## src/rtl/amba_pkg.sv

```systemverilog
// Shared AMBA definitions for the AHB arbiter slice: transfer types,
// arbiter state encoding and the master-count ceiling.
package amba_pkg;

  localparam int unsigned MAX_MASTERS = 4;

  typedef enum logic [1:0] {
    HTRANS_IDLE   = 2'b00,
    HTRANS_BUSY   = 2'b01,
    HTRANS_NONSEQ = 2'b10,
    HTRANS_SEQ    = 2'b11
  } htrans_t;

  typedef enum logic [1:0] {
    ARB_PARK = 2'b00,
    ARB_OWN  = 2'b01,
    ARB_LOCK = 2'b10
  } arb_state_t;

  function automatic logic [MAX_MASTERS-1:0] onehot(input logic [1:0] idx);
    return MAX_MASTERS'(1) << idx;
  endfunction

endpackage

```

## src/rtl/ahb_bus_arbiter_if.sv

```systemverilog
// Master-side request/grant signals between the AHB masters and the arbiter.
interface ahb_bus_arbiter_if #(
  parameter int unsigned NUM_MASTERS = 4
);

  logic [NUM_MASTERS-1:0] HBUSREQ;
  logic [NUM_MASTERS-1:0] HLOCK;
  logic [1:0]             HTRANS;
  logic                   HREADY;
  logic [NUM_MASTERS-1:0] HGRANT;
  logic [1:0]             HMASTER;
  logic                   HMASTLOCK;

  modport master (
    output HBUSREQ, HLOCK, HTRANS, HREADY,
    input  HGRANT, HMASTER, HMASTLOCK
  );

  modport slave (
    input  HBUSREQ, HLOCK, HTRANS, HREADY,
    output HGRANT, HMASTER, HMASTLOCK
  );

endinterface

```

## src/rtl/ahb_bus_arbiter_rr_picker.sv

```systemverilog
// Combinational round-robin search: first set request at or after start,
// wrapping modulo N.
module rr_picker
  import amba_pkg::*;
#(
  parameter int unsigned N = 4
) (
  input  logic [N-1:0] req,
  input  logic [1:0]   start,
  output logic [N-1:0] grant,
  output logic [1:0]   index,
  output logic         valid
);

  always_comb begin
    logic [1:0] cidx;
    grant = '0;
    index = '0;
    valid = 1'b0;
    cidx  = '0;
    for (int unsigned i = 0; i < N; i++) begin
      cidx = 2'((32'(start) + i) % N);
      if (!valid && req[cidx]) begin
        valid       = 1'b1;
        grant[cidx] = 1'b1;
        index       = cidx;
      end
    end
  end

endmodule

```

## src/rtl/ahb_bus_arbiter.sv

```systemverilog
// Round-robin AHB arbiter with lock support and a per-tenure beat quantum;
// grant, address-phase owner and lock flag are all registered.
module ahb_bus_arbiter
  import amba_pkg::*;
#(
  parameter int unsigned NUM_MASTERS    = 4,
  parameter int unsigned QUANTUM        = 16,
  parameter int unsigned DEFAULT_MASTER = 0
) (
  input logic              HCLK,
  input logic              HRESET,
  ahb_bus_arbiter_if.slave bus
);

  localparam int unsigned           CW        = (QUANTUM > 2) ? $clog2(QUANTUM) : 1;
  localparam logic [CW-1:0]         CNT_MAX   = CW'(QUANTUM - 1);
  localparam logic [1:0]            DEF_IDX   = 2'(DEFAULT_MASTER);
  localparam logic [NUM_MASTERS-1:0] DEF_GRANT = NUM_MASTERS'(1) << DEFAULT_MASTER;

  arb_state_t             state_q, state_d;
  logic [1:0]             owner_q, owner_d;
  logic [NUM_MASTERS-1:0] grant_q, grant_d;
  logic [1:0]             master_q, master_d;
  logic                   mlock_q, mlock_d;
  logic [CW-1:0]          cnt_q, cnt_d;

  logic [MAX_MASTERS-1:0] req, lck;
  logic                   owner_req, owner_lock, others_req, beat, rearb;
  logic [1:0]             start;
  logic [NUM_MASTERS-1:0] pick_grant;
  logic [1:0]             pick_idx;
  logic                   pick_valid;

  always_comb begin
    req = '0;
    lck = '0;
    req[NUM_MASTERS-1:0] = bus.HBUSREQ;
    lck[NUM_MASTERS-1:0] = bus.HLOCK;
  end

  assign owner_req  = req[owner_q];
  assign owner_lock = owner_req & lck[owner_q];
  assign others_req = |(req & ~onehot(owner_q));
  assign beat       = bus.HTRANS[1] & (master_q == owner_q);
  assign start      = 2'((32'(owner_q) + 1) % NUM_MASTERS);

  rr_picker #(.N(NUM_MASTERS)) u_picker (
    .req   (bus.HBUSREQ),
    .start (start),
    .grant (pick_grant),
    .index (pick_idx),
    .valid (pick_valid)
  );

  always_comb begin
    state_d  = state_q;
    owner_d  = owner_q;
    grant_d  = grant_q;
    master_d = master_q;
    mlock_d  = mlock_q;
    cnt_d    = cnt_q;
    rearb    = 1'b0;

    if (bus.HREADY) begin
      master_d = owner_q;
      mlock_d  = owner_lock;

      // A lock request wins over quantum expiry on the same edge.
      unique case (state_q)
        ARB_PARK: rearb = 1'b1;
        ARB_OWN:  rearb = !owner_req ||
                          (cnt_q == CNT_MAX && beat && others_req && !owner_lock);
        ARB_LOCK: rearb = !owner_req;
        default:  rearb = 1'b1;
      endcase

      if (rearb) begin
        if (pick_valid) begin
          owner_d = pick_idx;
          grant_d = pick_grant;
          state_d = ARB_OWN;
        end else begin
          owner_d = DEF_IDX;
          grant_d = DEF_GRANT;
          state_d = ARB_PARK;
        end
      end else if (state_q == ARB_OWN && owner_lock) begin
        state_d = ARB_LOCK;
      end else if (state_q == ARB_LOCK && !lck[owner_q]) begin
        state_d = ARB_OWN;
      end

      if (owner_d != owner_q)
        cnt_d = '0;
      else if (beat && cnt_q != CNT_MAX)
        cnt_d = cnt_q + 1'b1;
    end
  end

  always_ff @(posedge HCLK) begin
    if (HRESET) begin
      state_q  <= ARB_PARK;
      owner_q  <= DEF_IDX;
      grant_q  <= DEF_GRANT;
      master_q <= DEF_IDX;
      mlock_q  <= 1'b0;
      cnt_q    <= '0;
    end else begin
      state_q  <= state_d;
      owner_q  <= owner_d;
      grant_q  <= grant_d;
      master_q <= master_d;
      mlock_q  <= mlock_d;
      cnt_q    <= cnt_d;
    end
  end

  assign bus.HGRANT    = grant_q;
  assign bus.HMASTER   = master_q;
  assign bus.HMASTLOCK = mlock_q;

endmodule

```

## src/flat_wrapper.sv

```systemverilog
// flat-port wrapper written by rule: the top's interface ports become plain ports
module ahb_bus_arbiter_flat import amba_pkg::*;
#(
  parameter int unsigned NUM_MASTERS    = 4,
  parameter int unsigned QUANTUM        = 16,
  parameter int unsigned DEFAULT_MASTER = 0
)
  (HCLK, HRESET, bus_HBUSREQ, bus_HLOCK, bus_HTRANS, bus_HREADY, bus_HGRANT, bus_HMASTER, bus_HMASTLOCK);
  ahb_bus_arbiter_if #(.NUM_MASTERS(NUM_MASTERS)) bus_i ();
  input logic HCLK;
  input logic HRESET;
  input wire logic [$bits(bus_i.HBUSREQ)-1:0] bus_HBUSREQ;
  input wire logic [$bits(bus_i.HLOCK)-1:0] bus_HLOCK;
  input wire logic [$bits(bus_i.HTRANS)-1:0] bus_HTRANS;
  input wire logic [$bits(bus_i.HREADY)-1:0] bus_HREADY;
  output wire logic [$bits(bus_i.HGRANT)-1:0] bus_HGRANT;
  output wire logic [$bits(bus_i.HMASTER)-1:0] bus_HMASTER;
  output wire logic [$bits(bus_i.HMASTLOCK)-1:0] bus_HMASTLOCK;
  assign bus_i.HBUSREQ = bus_HBUSREQ;
  assign bus_i.HLOCK = bus_HLOCK;
  assign bus_i.HTRANS = bus_HTRANS;
  assign bus_i.HREADY = bus_HREADY;
  assign bus_HGRANT = bus_i.HGRANT;
  assign bus_HMASTER = bus_i.HMASTER;
  assign bus_HMASTLOCK = bus_i.HMASTLOCK;
  ahb_bus_arbiter #(.NUM_MASTERS(NUM_MASTERS), .QUANTUM(QUANTUM), .DEFAULT_MASTER(DEFAULT_MASTER)) u_core (.HCLK(HCLK), .HRESET(HRESET), .bus(bus_i));
endmodule
```

## config.mk

```make
export PLATFORM = asap7
export DESIGN_NAME = ahb_bus_arbiter_flat
export DESIGN_NICKNAME = d
export VERILOG_FILES = /design/src/rtl/amba_pkg.sv /design/src/rtl/ahb_bus_arbiter_if.sv /design/src/rtl/ahb_bus_arbiter_rr_picker.sv /design/src/rtl/ahb_bus_arbiter.sv /design/src/flat_wrapper.sv
export SDC_FILE = /design/constraint.sdc
export NUM_CORES = 1
export LEC_CHECK = 0
export BUFFER_PORTS_ARGS = -buffer_cell BUFx2_ASAP7_75t_R
export CAP_MARGIN = 10
export CORE_UTILIZATION = 40
export CORNER = TC
export CTS_CLUSTER_SIZE = 25
export DETAILED_ROUTE_END_ITERATION = 7
export HOLD_SLACK_MARGIN = 15.0
export SLEW_MARGIN = 15
export SYNTH_ARGS = -nofsm -noshare
export SYNTH_HDL_FRONTEND = slang
export SYNTH_HIERARCHICAL = 1
export SYNTH_MINIMUM_KEEP_SIZE = 0
export SYNTH_SLANG_ARGS = --single-unit
```

## constraint.sdc

```tcl
# times in ps, capacitances in fF
create_clock -name HCLK -period 785 [get_ports HCLK]
set_input_delay 78.5 -clock HCLK [delete_from_list [all_inputs] [get_ports HCLK]]
set_output_delay 78.5 -clock HCLK [all_outputs]
set_load 2 [all_outputs]
```

==> Word-level counts from Yosys, hierarchy flattened <==
Cells that the tools add are included.
{ "classes": {"order_cmp": 9, "shift": 1, "n_bitwise": 7, "eq_ne": 6, "n_reduce_logical": 26, "mux": 44, "addsub": 5} }
{ "op_table": {"columns": ["cell", "count"], "rows": [
  ["$mux W4", 7],
  ["$mux W2", 10],
  ["$mux W1", 16],
  ["$lt A2 B3 Y1 const B", 5],
  ["$logic_and A1 B1 Y1", 13],
  ["$bmux W1 S2", 6],
  ["$or A4 B4 Y4", 3],
  ["$demux W1 S2", 4],
  ["$ge A2 B1 Y1 const B", 4],
  ["$logic_not A1 Y1", 6],
  ["$reduce_and A2 Y1", 3],
  ["$add A2 B1 Y2 const B", 2],
  ["$add A2 B2 Y2 const B", 2],
  ["$add A4 B1 Y4 const B", 1],
  ["$and A4 B4 Y4", 1],
  ["$eq A4 B4 Y1 const B", 1],
  ["$ne A4 B4 Y1 const B", 1],
  ["$not A4 Y4", 1],
  ["$reduce_or A4 Y1", 1],
  ["$shl A1 B2 Y4 const A", 1],
  ["$reduce_bool A3 Y1", 1],
  ["$and A1 B1 Y1", 2],
  ["$eq A2 B1 Y1 const B", 1],
  ["$eq A2 B2 Y1", 1],
  ["5 further kinds", 5]
]} }
{ "word_totals": {"output_inout_bits": 7, "register_bits": 15, "elab_cells": 104, "inputBits": 13} }

==> Longest topological paths before layout <==
Gate-level depths: netlist of the first run.
{ "depth": {"word_depth": 19, "mapped_depth": 14, "ltp_nobuf": 11} }

==> Hierarchy <==
Netlist of the first run, hierarchy kept.
{ "by_module_without_submodules": {"columns": ["module", "cells_each", "area_each_um2", "instances"], "rows": [
  ["ahb_bus_arbiter", 113, 13.720, 1],
  ["rr_picker", 33, 3.703, 1]
]} }

==> Worst setup path before layout of the first run <==
Ideal clock, no wire load.
{ "synth_timing": {"kind": "register to register", "startpoint": "register u_core.owner_q[0]", "endpoint": "register u_core.cnt_q[3]", "path_buffers": 3, "arrival_time_ps": 392.0, "setup_time_ps": 20.1, "path_slack_ps": 372.8, "stages_incl_launch_ff": 15, "t_required_ps": 764.9, "period_less_slack_ps": 412.2, "cell_sequence": "DFFHQNx1 BUFx6f BUFx12f XOR2x2 BUFx12f AO21x1 AO21x1 AOI22x1 XOR2x2 AND3x1 AO21x1 AO32x1 INVx1 AOI21x1 OA211x2"} }
{ "synth_via": {"elab_chain_cells": 19} }
{ "synth_lines": {"columns": ["item", "line", "text"], "rows": [
  ["start, declared", "ahb_bus_arbiter.sv:21", "logic [1:0] owner_q, owner_d;"],
  ["start signal, assigned", "ahb_bus_arbiter.sv:110", "owner_q <= owner_d;"],
  ["$add A2 B1 Y2 (*)", "ahb_bus_arbiter.sv:45", "assign start = 2'((32'(owner_q) + 1) % NUM_MASTERS);"],
  ["named net u_core.start[1]", "ahb_bus_arbiter.sv:29", "logic [1:0] start;"],
  ["parallel branches: the longest is 11 deep, another holds $add A2 B1 Y2", null, null],
  ["$mux W2 (*)", "ahb_bus_arbiter_rr_picker.sv:23", "if (!valid && req[cidx]) begin"],
  ["named net u_core.pick_idx[1]", "ahb_bus_arbiter.sv:31", "logic [1:0] pick_idx;"],
  ["$mux W2 (*)", "ahb_bus_arbiter.sv:78", "if (pick_valid) begin"],
  ["$mux W2 (*)", "ahb_bus_arbiter.sv:77", "if (rearb) begin"],
  ["$mux W2 (*)", "ahb_bus_arbiter.sv:64", "if (bus.HREADY) begin"],
  ["$ne A2 B2 Y1 (*)", "ahb_bus_arbiter.sv:93", "if (owner_d != owner_q)"],
  ["$reduce_bool A2 Y1 (no source line)", null, null],
  ["$reduce_and A2 Y1 (no source line)", null, null],
  ["end signal, assigned", "ahb_bus_arbiter.sv:114", "cnt_q <= cnt_d;"],
  ["end, declared", "ahb_bus_arbiter.sv:25", "logic [CW-1:0] cnt_q, cnt_d;"]
]} }
Mark *: on every way through the listed nets, which the timed path passes. The select of a mux whose other input is x is not followed.
A chain may end at the register's enable or synchronous reset.

==> Worst setup path after layout of the first run <==
Ends and elaborated chain as after synthesis.

==> summary.md, run 1 <==
| Metric | Value |
|---|---|
| CTS tree | built |
| Starting density of the core | ~41% |
| Final ANT Viol Nets | 0 |
| Mapped Cells | between 100 and 150 |
| R2R cell count | 11 |
| Flop-to-flop setup slack | around 320 ps |
| Vias per cell | a little over 6 |
| Finished Cell Area | 19.01 um^2 |
| H-tree depth | 1 |
| RR Startpoint | u_core/owner_q[0] |
| First-pass GRT wire length | around 520 um |
| Status | completed |
| Post-synth cell types | 34 |
| Clk buf depth | 2 |
| Most frequent cells in the layout | 26 x INVx1, 22 x BUFx2, 15 x DFFHQNx1 |
| Critical path class | reg -> reg |
| WHS Endpoint | u_core/state_q[1] |
| RSZ-0062 raised after global routing | false |
| Power Dens Cells | ~3400 nW/um^2 |
| Top area cells in the synthesized netlist | DFFHQNx1 25%, OA211x2 8.7%, INVx1 6.5%, NAND2x1 6.5%, AO21x1 4.5% |
| Commonest non-fill, non-tap cell in the layout | INVx1 |
| Detailed Route WL | 306 um |
| Maxcap violations | 0 |
| # resized after CTS | 0 |
| Largest net degree at the start of global routing | 26 |
| DRC Markers | 0 |
| Worst R2R End | u_core/cnt_q[3] |
| Clock Latency Late Sink | about 44 ps |
| Max Slew Vio Count | 0 |
| I/O Buffers | 18 |
| Ys Warns | 34 |
| Total power | around 65 uW |
| Die area | 73.94 um^2 |
| Placeable Area | ~42 um^2 |
| Synth-to-layout area growth | 9.122% |
| Post-Syn Area | roughly 17 um^2 |
| CP startpoint kind | flop |
| Fill count | 239 |
| Antenna diode count | 0 |
| Max VDD drop | around 0.58 mV |
| FP Rows | 24 |
| Setup bufs post-CTS | 0 |
| Critical hold path startpoint | HRESET |
| Vias in the first global route | roughly 1200 |
| GPL Wtd Cong | 0.4837 |
| IO Count | 20 |
| Max FO, Critical Path | 25 |
| Post-layout net count | approximately 170 |
| Top cell type's share of synthesized area | between 20% and 30% |
| Syn nets | around 160 |
| Hold Vio Cnt, Final | 0 |
| Drt first pass iters | 3 |
| Seq/Total Area, Yosys | around a quarter |
| Placed cell areas | between 15 and 20 um^2 |
| Iteration-0 DRC Markers | 39 |
| Synth Area per Inst | 0.1193 um^2 |
| Dpl hpwl | approximately 230 um |
| Leak | 15.23 nW |
| Grt total ovfl | 0 |
| Root buffer cell | BUFx2 |
| Clock sinks | 15 |
| Max Fclk | roughly 2200 MHz |
| Reg clk slew, reported paths | roughly 28 ps |
| Endpoints failing setup | 0 |
| Total vias in the final route | roughly 1300 |
| Crit path time final | approximately 460 ps |
| Worst setup margin | 324.9 ps |
| CTS Buf Count | 3 |
| Hold path cells | 2 |
| Die width | between 8 and 9 um |
| Critical Path AT | approximately 500 ps |
| Final period util | 58.61% |
| Layout cell share with drive strength beyond 1 | between 30% and 40% |
| Non-filler cells in the finished layout | about 210 |
| Relative slew slack | 36.69% |
| Path type of the worst min-delay path | in -> reg |
| Area leader, netlist | DFFHQNx1 |
| Chip Height | about 8.6 um |
| Gr usage total | around 5.3% |
| Min Hold Slack | between 50 and 60 ps |
| Synthesized flop and latch total | 15 |
| Layout Skew | slightly below 4 ps |
| Cell count after placement | around 200 |
| Least-Margin Pin Slew | between 200 and 250 ps |
| Crit path required time | about 830 ps |
| Wirelength per Cell | around 1.5 um |
| CTS Hold Buffers Added | 0 |
| CP endpoint kind | flop |
| Pre-CTS WS | ~330 ps |
| Final core occ | 44.90% |
| Post-Route Setup TNS | 0 ps |
cell families after synthesis:
group	Yosys count	synth area share (%)
XOR/XNOR	6	5.523
AO/OA/AOI/OAI	47	30.79
AND/OR/NAND/NOR	42	22.68
buffers and inverters	36	15.90
flip-flops	15	25.10
critical path: stages, from the launching register on:
cell,delay [ps]
DFFHQNx1,124
XOR2x2,75
AO21x1,31
AO21x1,23
AOI22x1,27
XOR2x2,32
AND3x1,17
AO21x1,21
AO32x1,29
INVx1,12
AOI21x1,16
OA211x2,42
flip-flops by register name, indices dropped and copies added, names as in the netlist:
register,cells
u_core/state_q,2
u_core/cnt_q,4
u_core/bus.HGRANT,4
u_core/bus.HMASTLOCK,1
u_core/bus.HMASTER,2
u_core/owner_q,2
area by class of cell:
class	count	area, um^2	share of cell area, %
Timing Repair Buffer	18	1.312	6.902
Inverter	28	1.356	7.132
Sequential cell	15	4.374	23.01
Tap cell	48	1.400	7.362
Multi-Input combinational cell	95	10.28	54.06
Clock buffer	4	0.2916	1.534
cell usage after synthesis:
library cell	n
OA22x2	1
NAND2x1	13
AO32x1	5
DFFHQNx1	15
AND3x1	4
AOI22x1	2
OR2x2	2
OAI22x1	1
BUFx6f	3
BUFx4f	1
AND2x2	4
INVx1	26
OAI21x1	4
OA211x2	13
AO21x1	9
BUFx2	1
OA33x2	1
BUFx12f	3
AND2x4	1
INVx8	1
AOI21x1	2
AO22x1	1
AOI221x1	1
NOR2x1	5
OR3x1	2
XNOR2x2	3
OR4x1	6
OR5x1	1
XOR2x2	3
NAND2x2	1
OA21x2	7
AND4x1	2
INVx3	1
AND3x2	1
where the power goes:
part	switching (mW)	total, mW	internal, mW
clock	0.00709	0.0123	0.00519
combinational	0.0129	0.0256	0.0126
sequential	0.00268	0.0275	0.0248
total	0.0227	0.0653	0.0426
worst max path at each step:
| stage | to | from | depth (start not counted) | slack, ps |
|---|---|---|---|---|
| floorplan | u_core/cnt_q[3] | u_core/owner_q[0] | 14 | 373 |
| global placement | u_core/cnt_q[3] | u_core/owner_q[0] | 11 | 331 |
| detailed placement | u_core/cnt_q[3] | u_core/owner_q[0] | 11 | 326 |
| CTS | u_core/cnt_q[3] | u_core/owner_q[0] | 11 | 329 |
| global route | u_core/cnt_q[3] | u_core/owner_q[0] | 11 | 309 |
| finish | u_core/cnt_q[3] | u_core/owner_q[0] | 11 | 325 |
metal layers:
layer  track usage (%)  wire [um]  vias to the layer above  part of all wire [%]
M1                   -          -                      535                     -
M2               11.73        129                      680                    42
M3               10.08        147                       59                    48
M4               2.304         21                       10                   6.9
M5               1.379          7                        0                   2.3
M6                   0          0                        0                     0
M7                   0          0                        -                     0
(Power assumes the default switching activity.)
==> run 2: changes to the inputs <==
==> constraint.sdc (replaced) <==
# times in ps, capacitances in fF
create_clock -name HCLK -period 475 [get_ports HCLK]
set_input_delay 47.5 -clock HCLK [delete_from_list [all_inputs] [get_ports HCLK]]
set_output_delay 47.5 -clock HCLK [all_outputs]
set_load 2 [all_outputs]
==> summary.md, run 2 (synthesized netlist as in run 1, its figures left out) <==
| Metric | Value |
|---|---|
| Status | completed |
| Vias in the first global route | 1223 (+0.33%) |
| Wirelength per Cell | 1.452 um (-1.3%) |
| Finished Cell Area | 19.32 um^2 (+1.6%) |
| Iteration-0 DRC Markers | 11 (-72%) |
| Chip Height | 8.599 um (unchanged) |
| Gr usage total | 5.238% (-0.031 points) |
| Cell count after placement | 206 (+0.98%) |
| IO Count | 20 (unchanged) |
| CP startpoint kind | flop |
| Final core occ | 45.63% (+0.72 points) |
| Detailed Route WL | 305 um (-0.33%) |
| CTS Buf Count | 3 (unchanged) |
| Non-filler cells in the finished layout | 210 (+0.96%) |
| Max FO, Critical Path | 9 (-64%) |
| RSZ-0062 raised after global routing | false |
| Reg clk slew, reported paths | 28 ps (about the same) |
| Routed wl M4 | 20 um (-4.8%) |
| Min Hold Slack | 23.24 ps (-29.61 ps) |
| Root buffer cell | BUFx2 |
| CTS tree | built |
| Critical Path AT | 406 ps (-95 ps) |
| Top delay family on crit path | compound AO/OA/AOI/OAI gates |
| First-pass GRT wire length | 526 um (+1.2%) |
| Flop-to-flop setup slack | 109 ps (-216 ps) |
| Least-Margin Pin Slew | 68.16 ps (-134.4 ps) |
| Crit path required time | 515 ps (-311 ps) |
| Most used cell, CP | AO21x1 |
| Grt total ovfl | 0 (unchanged) |
| Hold Vio Cnt, Final | 0 (unchanged) |
| Vias per cell | 6.176 (about the same) |
| H-tree depth | 1 (unchanged) |
| Placeable Area | 42.34 um^2 (unchanged) |
| Relative slew slack | 78.70% (+42 points) |
| Die width | 8.599 um (unchanged) |
| Max Slew Vio Count | 0 (unchanged) |
| Max VDD drop | 1.376 mV (+140%) |
| Pre-CTS WS | 109.8 ps (-216.0 ps) |
| Endpoints failing setup | 0 (unchanged) |
| FP Rows | 24 (unchanged) |
| Critical path class | reg -> reg |
| Die area | 73.94 um^2 (unchanged) |
| Maxcap violations | 0 (unchanged) |
| WP buf/inv | 1 (unchanged) |
| Post-layout net count | 176 (+1.1%) |
| GPL Wtd Cong | 0.4842 (+0.10%) |
| Worst setup margin | 109.0 ps (-216.0 ps) |
| Post-Route Setup TNS | 0 ps (unchanged) |
| DRT M2 WL | 123 um (-4.7%) |
| Leak | 15.80 nW (+3.7%) |
| I/O Buffers | 18 (unchanged) |
| Fill count | 234 (-2.1%) |
| Placed cell areas | 18.90 um^2 (+0.93%) |
| Clock Latency Late Sink | 44 ps (about the same) |
| Max incr delay on CP | 59 ps (-64 ps) |
| Clock sinks | 15 (unchanged) |
| # resized after CTS | 0 (unchanged) |
| Max Fclk | 2732 MHz (+26%) |
| Layout cell share with drive strength beyond 1 | 38.89% (+0.76 points) |
| Path type of the worst min-delay path | in -> reg |
| Starting density of the core | 41.15% (unchanged) |
| Final period util | 77.06% (+18 points) |
| Commonest non-fill, non-tap cell in the layout | INVx1 |
| Largest net degree at the start of global routing | 25 (-3.8%) |
| Total vias in the final route | 1297 (+1.0%) |
| Drt first pass iters | 2 (-1) |
| CTS Hold Buffers Added | 0 (unchanged) |
| Setup bufs post-CTS | 0 (unchanged) |
| Synth-to-layout area growth | 10.88% |
| Dpl hpwl | 232.7 um (+0.17%) |
| Most frequent cells in the layout | 26 x INVx1, 21 x BUFx2, 15 x DFFHQNx1 |
| Clk buf depth | 2 (unchanged) |
| Antenna diode count | 0 (unchanged) |
| Crit path time final | 366.0 ps (-94.04 ps) |
| DRC Markers | 0 (unchanged) |
| CP endpoint kind | flop |
| M3 Routed Length | 154 um (+4.8%) |
| Total power | 115.9 uW (+77%) |
| Layout Skew | 3.123 ps (-0.8376 ps) |
| Power Dens Cells | 5998 nW/um^2 (+75%) |
| Critical path cell sequence | XOR2x2 > AO21x1 > AO21x1 > AOI22x1 > XOR2x2 > AND3x1 > AO21x1 > AO32x1 > INVx1 > AOI21x1 > OA211x2 |
| Final ANT Viol Nets | 0 (unchanged) |
| CP max-delay cell | DFFHQNx1 |
## run 2: area by class of cell
cell class	instances	area, um^2	share of cell area, %
sequential	15	4.374	22.64
inverter	28	1.356	7.019
clock buffer	4	0.4228	2.189
multi-input combinational	95	10.28	53.21
tap	48	1.400	7.245
timing repair buffer	20	1.487	7.698
## run 2: routing by layer
metal  vias up  share of wire (%)  GRT usage (%)
M1         539                  -              -
M2         702                 40          11.18
M3          48                 50          10.72
M4           8                6.6          2.523
M5           0                2.0         0.7471
M6           0                  0              0
M7           -                  0              0
## run 2: where the power goes
part | total (mW) | leakage, nW | switching (mW) | internal, mW
sequential | 0.0427 | 3.34 | 0.00176 | 0.0409
clock | 0.0276 | 0.512 | 0.0124 | 0.0153
combinational | 0.0455 | 11.9 | 0.0243 | 0.0213
## run 2: worst register-to-register path, stage delays in order, from the launching register on
cell and delay [ps]:
DFFHQNx1 59, XOR2x2 52, AO21x1 33, AO21x1 23, AOI22x1 26, XOR2x2 32, AND3x1 17, AO21x1 21
AO32x1 30, INVx1 12, AOI21x1 16, OA211x2 42
## run 2: worst paths after layout
path	startpoint	endpoint	depth (start not counted)
hold reg to reg	u_core/bus.HGRANT[0]	u_core/bus.HGRANT[0]	1
setup / recovery	u_core/owner_q[1]	u_core/cnt_q[3]	11
setup reg to reg	u_core/owner_q[1]	u_core/cnt_q[3]	11
hold / removal	HRESET	u_core/state_q[1]	2
==> run 3: changes to the inputs <==
==> constraint.sdc (replaced) <==
# times in ps, capacitances in fF
create_clock -name HCLK -period 310 [get_ports HCLK]
set_input_delay 31 -clock HCLK [delete_from_list [all_inputs] [get_ports HCLK]]
set_output_delay 31 -clock HCLK [all_outputs]
set_load 2 [all_outputs]
==> summary.md, run 3 (synthesized netlist as in run 1, its figures left out) <==
| Metric | Value |
|---|---|
| Status | finished with violations |
| Violated checks | negative setup slack |
| Critical Path AT | 379 ps (-27 ps) |
| Wirelength per Cell | 1.345 um (-7.4%) |
| Total power | 182.4 uW (+57%) |
| Endpoints failing setup | 12 (+12) |
| Die width | 8.599 um (unchanged) |
| Path type of the worst min-delay path | in -> reg |
| Critical path class | reg -> reg |
| Largest net degree at the start of global routing | 13 (-48%) |
| Total vias in the final route | 1361 (+4.9%) |
| Vias in the first global route | 1281 (+4.7%) |
| I/O Buffers | 18 (unchanged) |
| Clock Latency Late Sink | 43 ps (about the same) |
| Crit path time final | 336.5 ps (-29.56 ps) |
| P_int | 121.3 uW (+57%) |
| Worst setup margin | -26.46 ps (-135.4 ps) |
| Max Slew Vio Count | 0 (unchanged) |
| Min Hold Slack | 20.91 ps (-2.330 ps) |
| IO Count | 20 (unchanged) |
| First-pass GRT wire length | 531 um (+0.95%) |
| Placed cell areas | 20.34 um^2 (+7.6%) |
| GPL Wtd Cong | 0.4915 (+1.5%) |
| Clock sinks | 15 (unchanged) |
| Detailed Route WL | 308 um (+0.98%) |
| Power Dens Cells | 8641 nW/um^2 (+44%) |
| Dpl hpwl | 245.2 um (+5.4%) |
| Final core occ | 49.86% (+4.2 points) |
| P_sw | 61.10 uW (+59%) |
| Gr usage total | 5.414% (+0.18 points) |
| Drt first pass iters | 2 (unchanged) |
| Starting density of the core | 41.15% (unchanged) |
| Cell count after placement | 221 (+7.3%) |
| Root buffer cell | BUFx2 |
| Least-Margin Pin Slew | 55.43 ps (-12.74 ps) |
| Commonest non-fill, non-tap cell in the layout | INVx1 |
| CTS Buf Count | 3 (unchanged) |
| Die area | 73.94 um^2 (unchanged) |
| Antenna diode count | 0 (unchanged) |
| Non-filler cells in the finished layout | 229 (+9.0%) |
| Maxcap violations | 0 (unchanged) |
| Grt total ovfl | 0 (unchanged) |
| Post-layout net count | 195 (+11%) |
| Clk pwr share | 17.5% (-6.4 points) |
| DRT M2 WL | 136 um (+11%) |
| Iteration-0 DRC Markers | 19 (+8) |
| Post-Route Setup TNS | -247.6 ps (-247.6 ps) |
| CP startpoint kind | flop |
| Combinational share of power | 46.6% (+7.3 points) |
| Launch point of the worst path | u_core/owner_q[0] |
| Register share of total power | 36.0% (-0.9 points) |
| Most frequent cells in the layout | 26 x INVx1, 23 x BUFx2, 17 x BUFx3 |
| Leak | 18.69 nW (+18%) |
| Final ANT Viol Nets | 0 (unchanged) |
| Max VDD drop | 1.609 mV (+17%) |
| Placeable Area | 42.34 um^2 (unchanged) |
| Crit path required time | 353 ps (-163 ps) |
| Vias per cell | 5.943 (-3.8%) |
| Final period util | 108.5% (+31 points) |
| Hold Vio Cnt, Final | 0 (unchanged) |
| RSZ-0062 raised after global routing | true |
| Reg clk slew, reported paths | 28 ps (about the same) |
| Switching Share | 33.49% (+0.38 points) |
| Max Fclk | 2972 MHz (+8.8%) |
| Max FO, Critical Path | 12 (+3) |
| Synth-to-layout area growth | 21.17% |
| H-tree depth | 1 (unchanged) |
| Layout cell share with drive strength beyond 1 | 45.86% (+7.0 points) |
| CP endpoint kind | flop |
| Relative slew slack | 82.68% (+4.0 points) |
| DRC Markers | 0 (unchanged) |
| Pre-CTS WS | -26.47 ps (-136.3 ps) |
| Chip Height | 8.599 um (unchanged) |
| RR Startpoint | u_core/owner_q[0] |
| Layout Skew | 2.945 ps (-0.1785 ps) |
| M3 Routed Length | 141 um (-8.4%) |
| Clk buf depth | 2 (unchanged) |
| FP Rows | 24 (unchanged) |
| Routed wl M4 | 20 um (unchanged) |
| Finished Cell Area | 21.11 um^2 (+9.3%) |
| CTS tree | built |
| Critical hold path startpoint | HRESET |
## run 3: timing repair
item | CTS | global route
setup endpoints to repair | 11 | 12
hold buffers | 1 | 0
gates resized for setup | 2 | 0
endpoints found under the hold margin | 2 | 0
setup buffers | 2 | 0
cloned | 1 | 0
pin swaps | 4 | 0
## run 3: layout make-up
type                       count  area [um^2]
fill                         249        21.23
clock buffer                   4       0.2916
tap                           48        1.400
multi-input combinational     95        10.28
timing repair buffer          39        3.397
inverter                      28        1.356
sequential                    15        4.389
## run 3: path summary, 6_finish.rpt
kind                            slack [ps]                    to  cells past startpoint
worst max-delay path                   -26     u_core/owner_q[1]                      9
worst min-delay path                    21     u_core/state_q[1]                      3
worst max register to register         -26     u_core/owner_q[1]                      9
worst min register to register          55  u_core/bus.HGRANT[0]                      1
## run 3: critical path, cell delays in order, from the launching register on
cell      delay, ps
DFFHQNx2         63
BUFx3            25
BUFx12f          20
NAND2x1           9
OA211x2          40
OR4x1            43
OA21x2           27
OA211x2          44
AND3x2           30
AO32x1           33
## run 3: metal layers
metal	vias up	GRT usage, %	part of all wire, %
M1	577	-	-
M7	-	0	0
M2	712	12.27	44
M5	0	2.184	2.9
M4	11	1.042	6.5
M6	0	0	0
M3	61	10.63	46
## run 3: power groups by stage
stage / Combinational, mW / Clock, mW / Sequential, mW
2_1_floorplan: 0.0671 / 0 / 0.0683
3_3_place_gp: 0.0805 / 0 / 0.0681
3_5_place_dp: 0.0810 / 0 / 0.0682
4_1_cts: 0.0852 / 0.0327 / 0.0656
5_1_grt: 0.0889 / 0.0343 / 0.0658
6_report: 0.0850 / 0.0318 / 0.0656
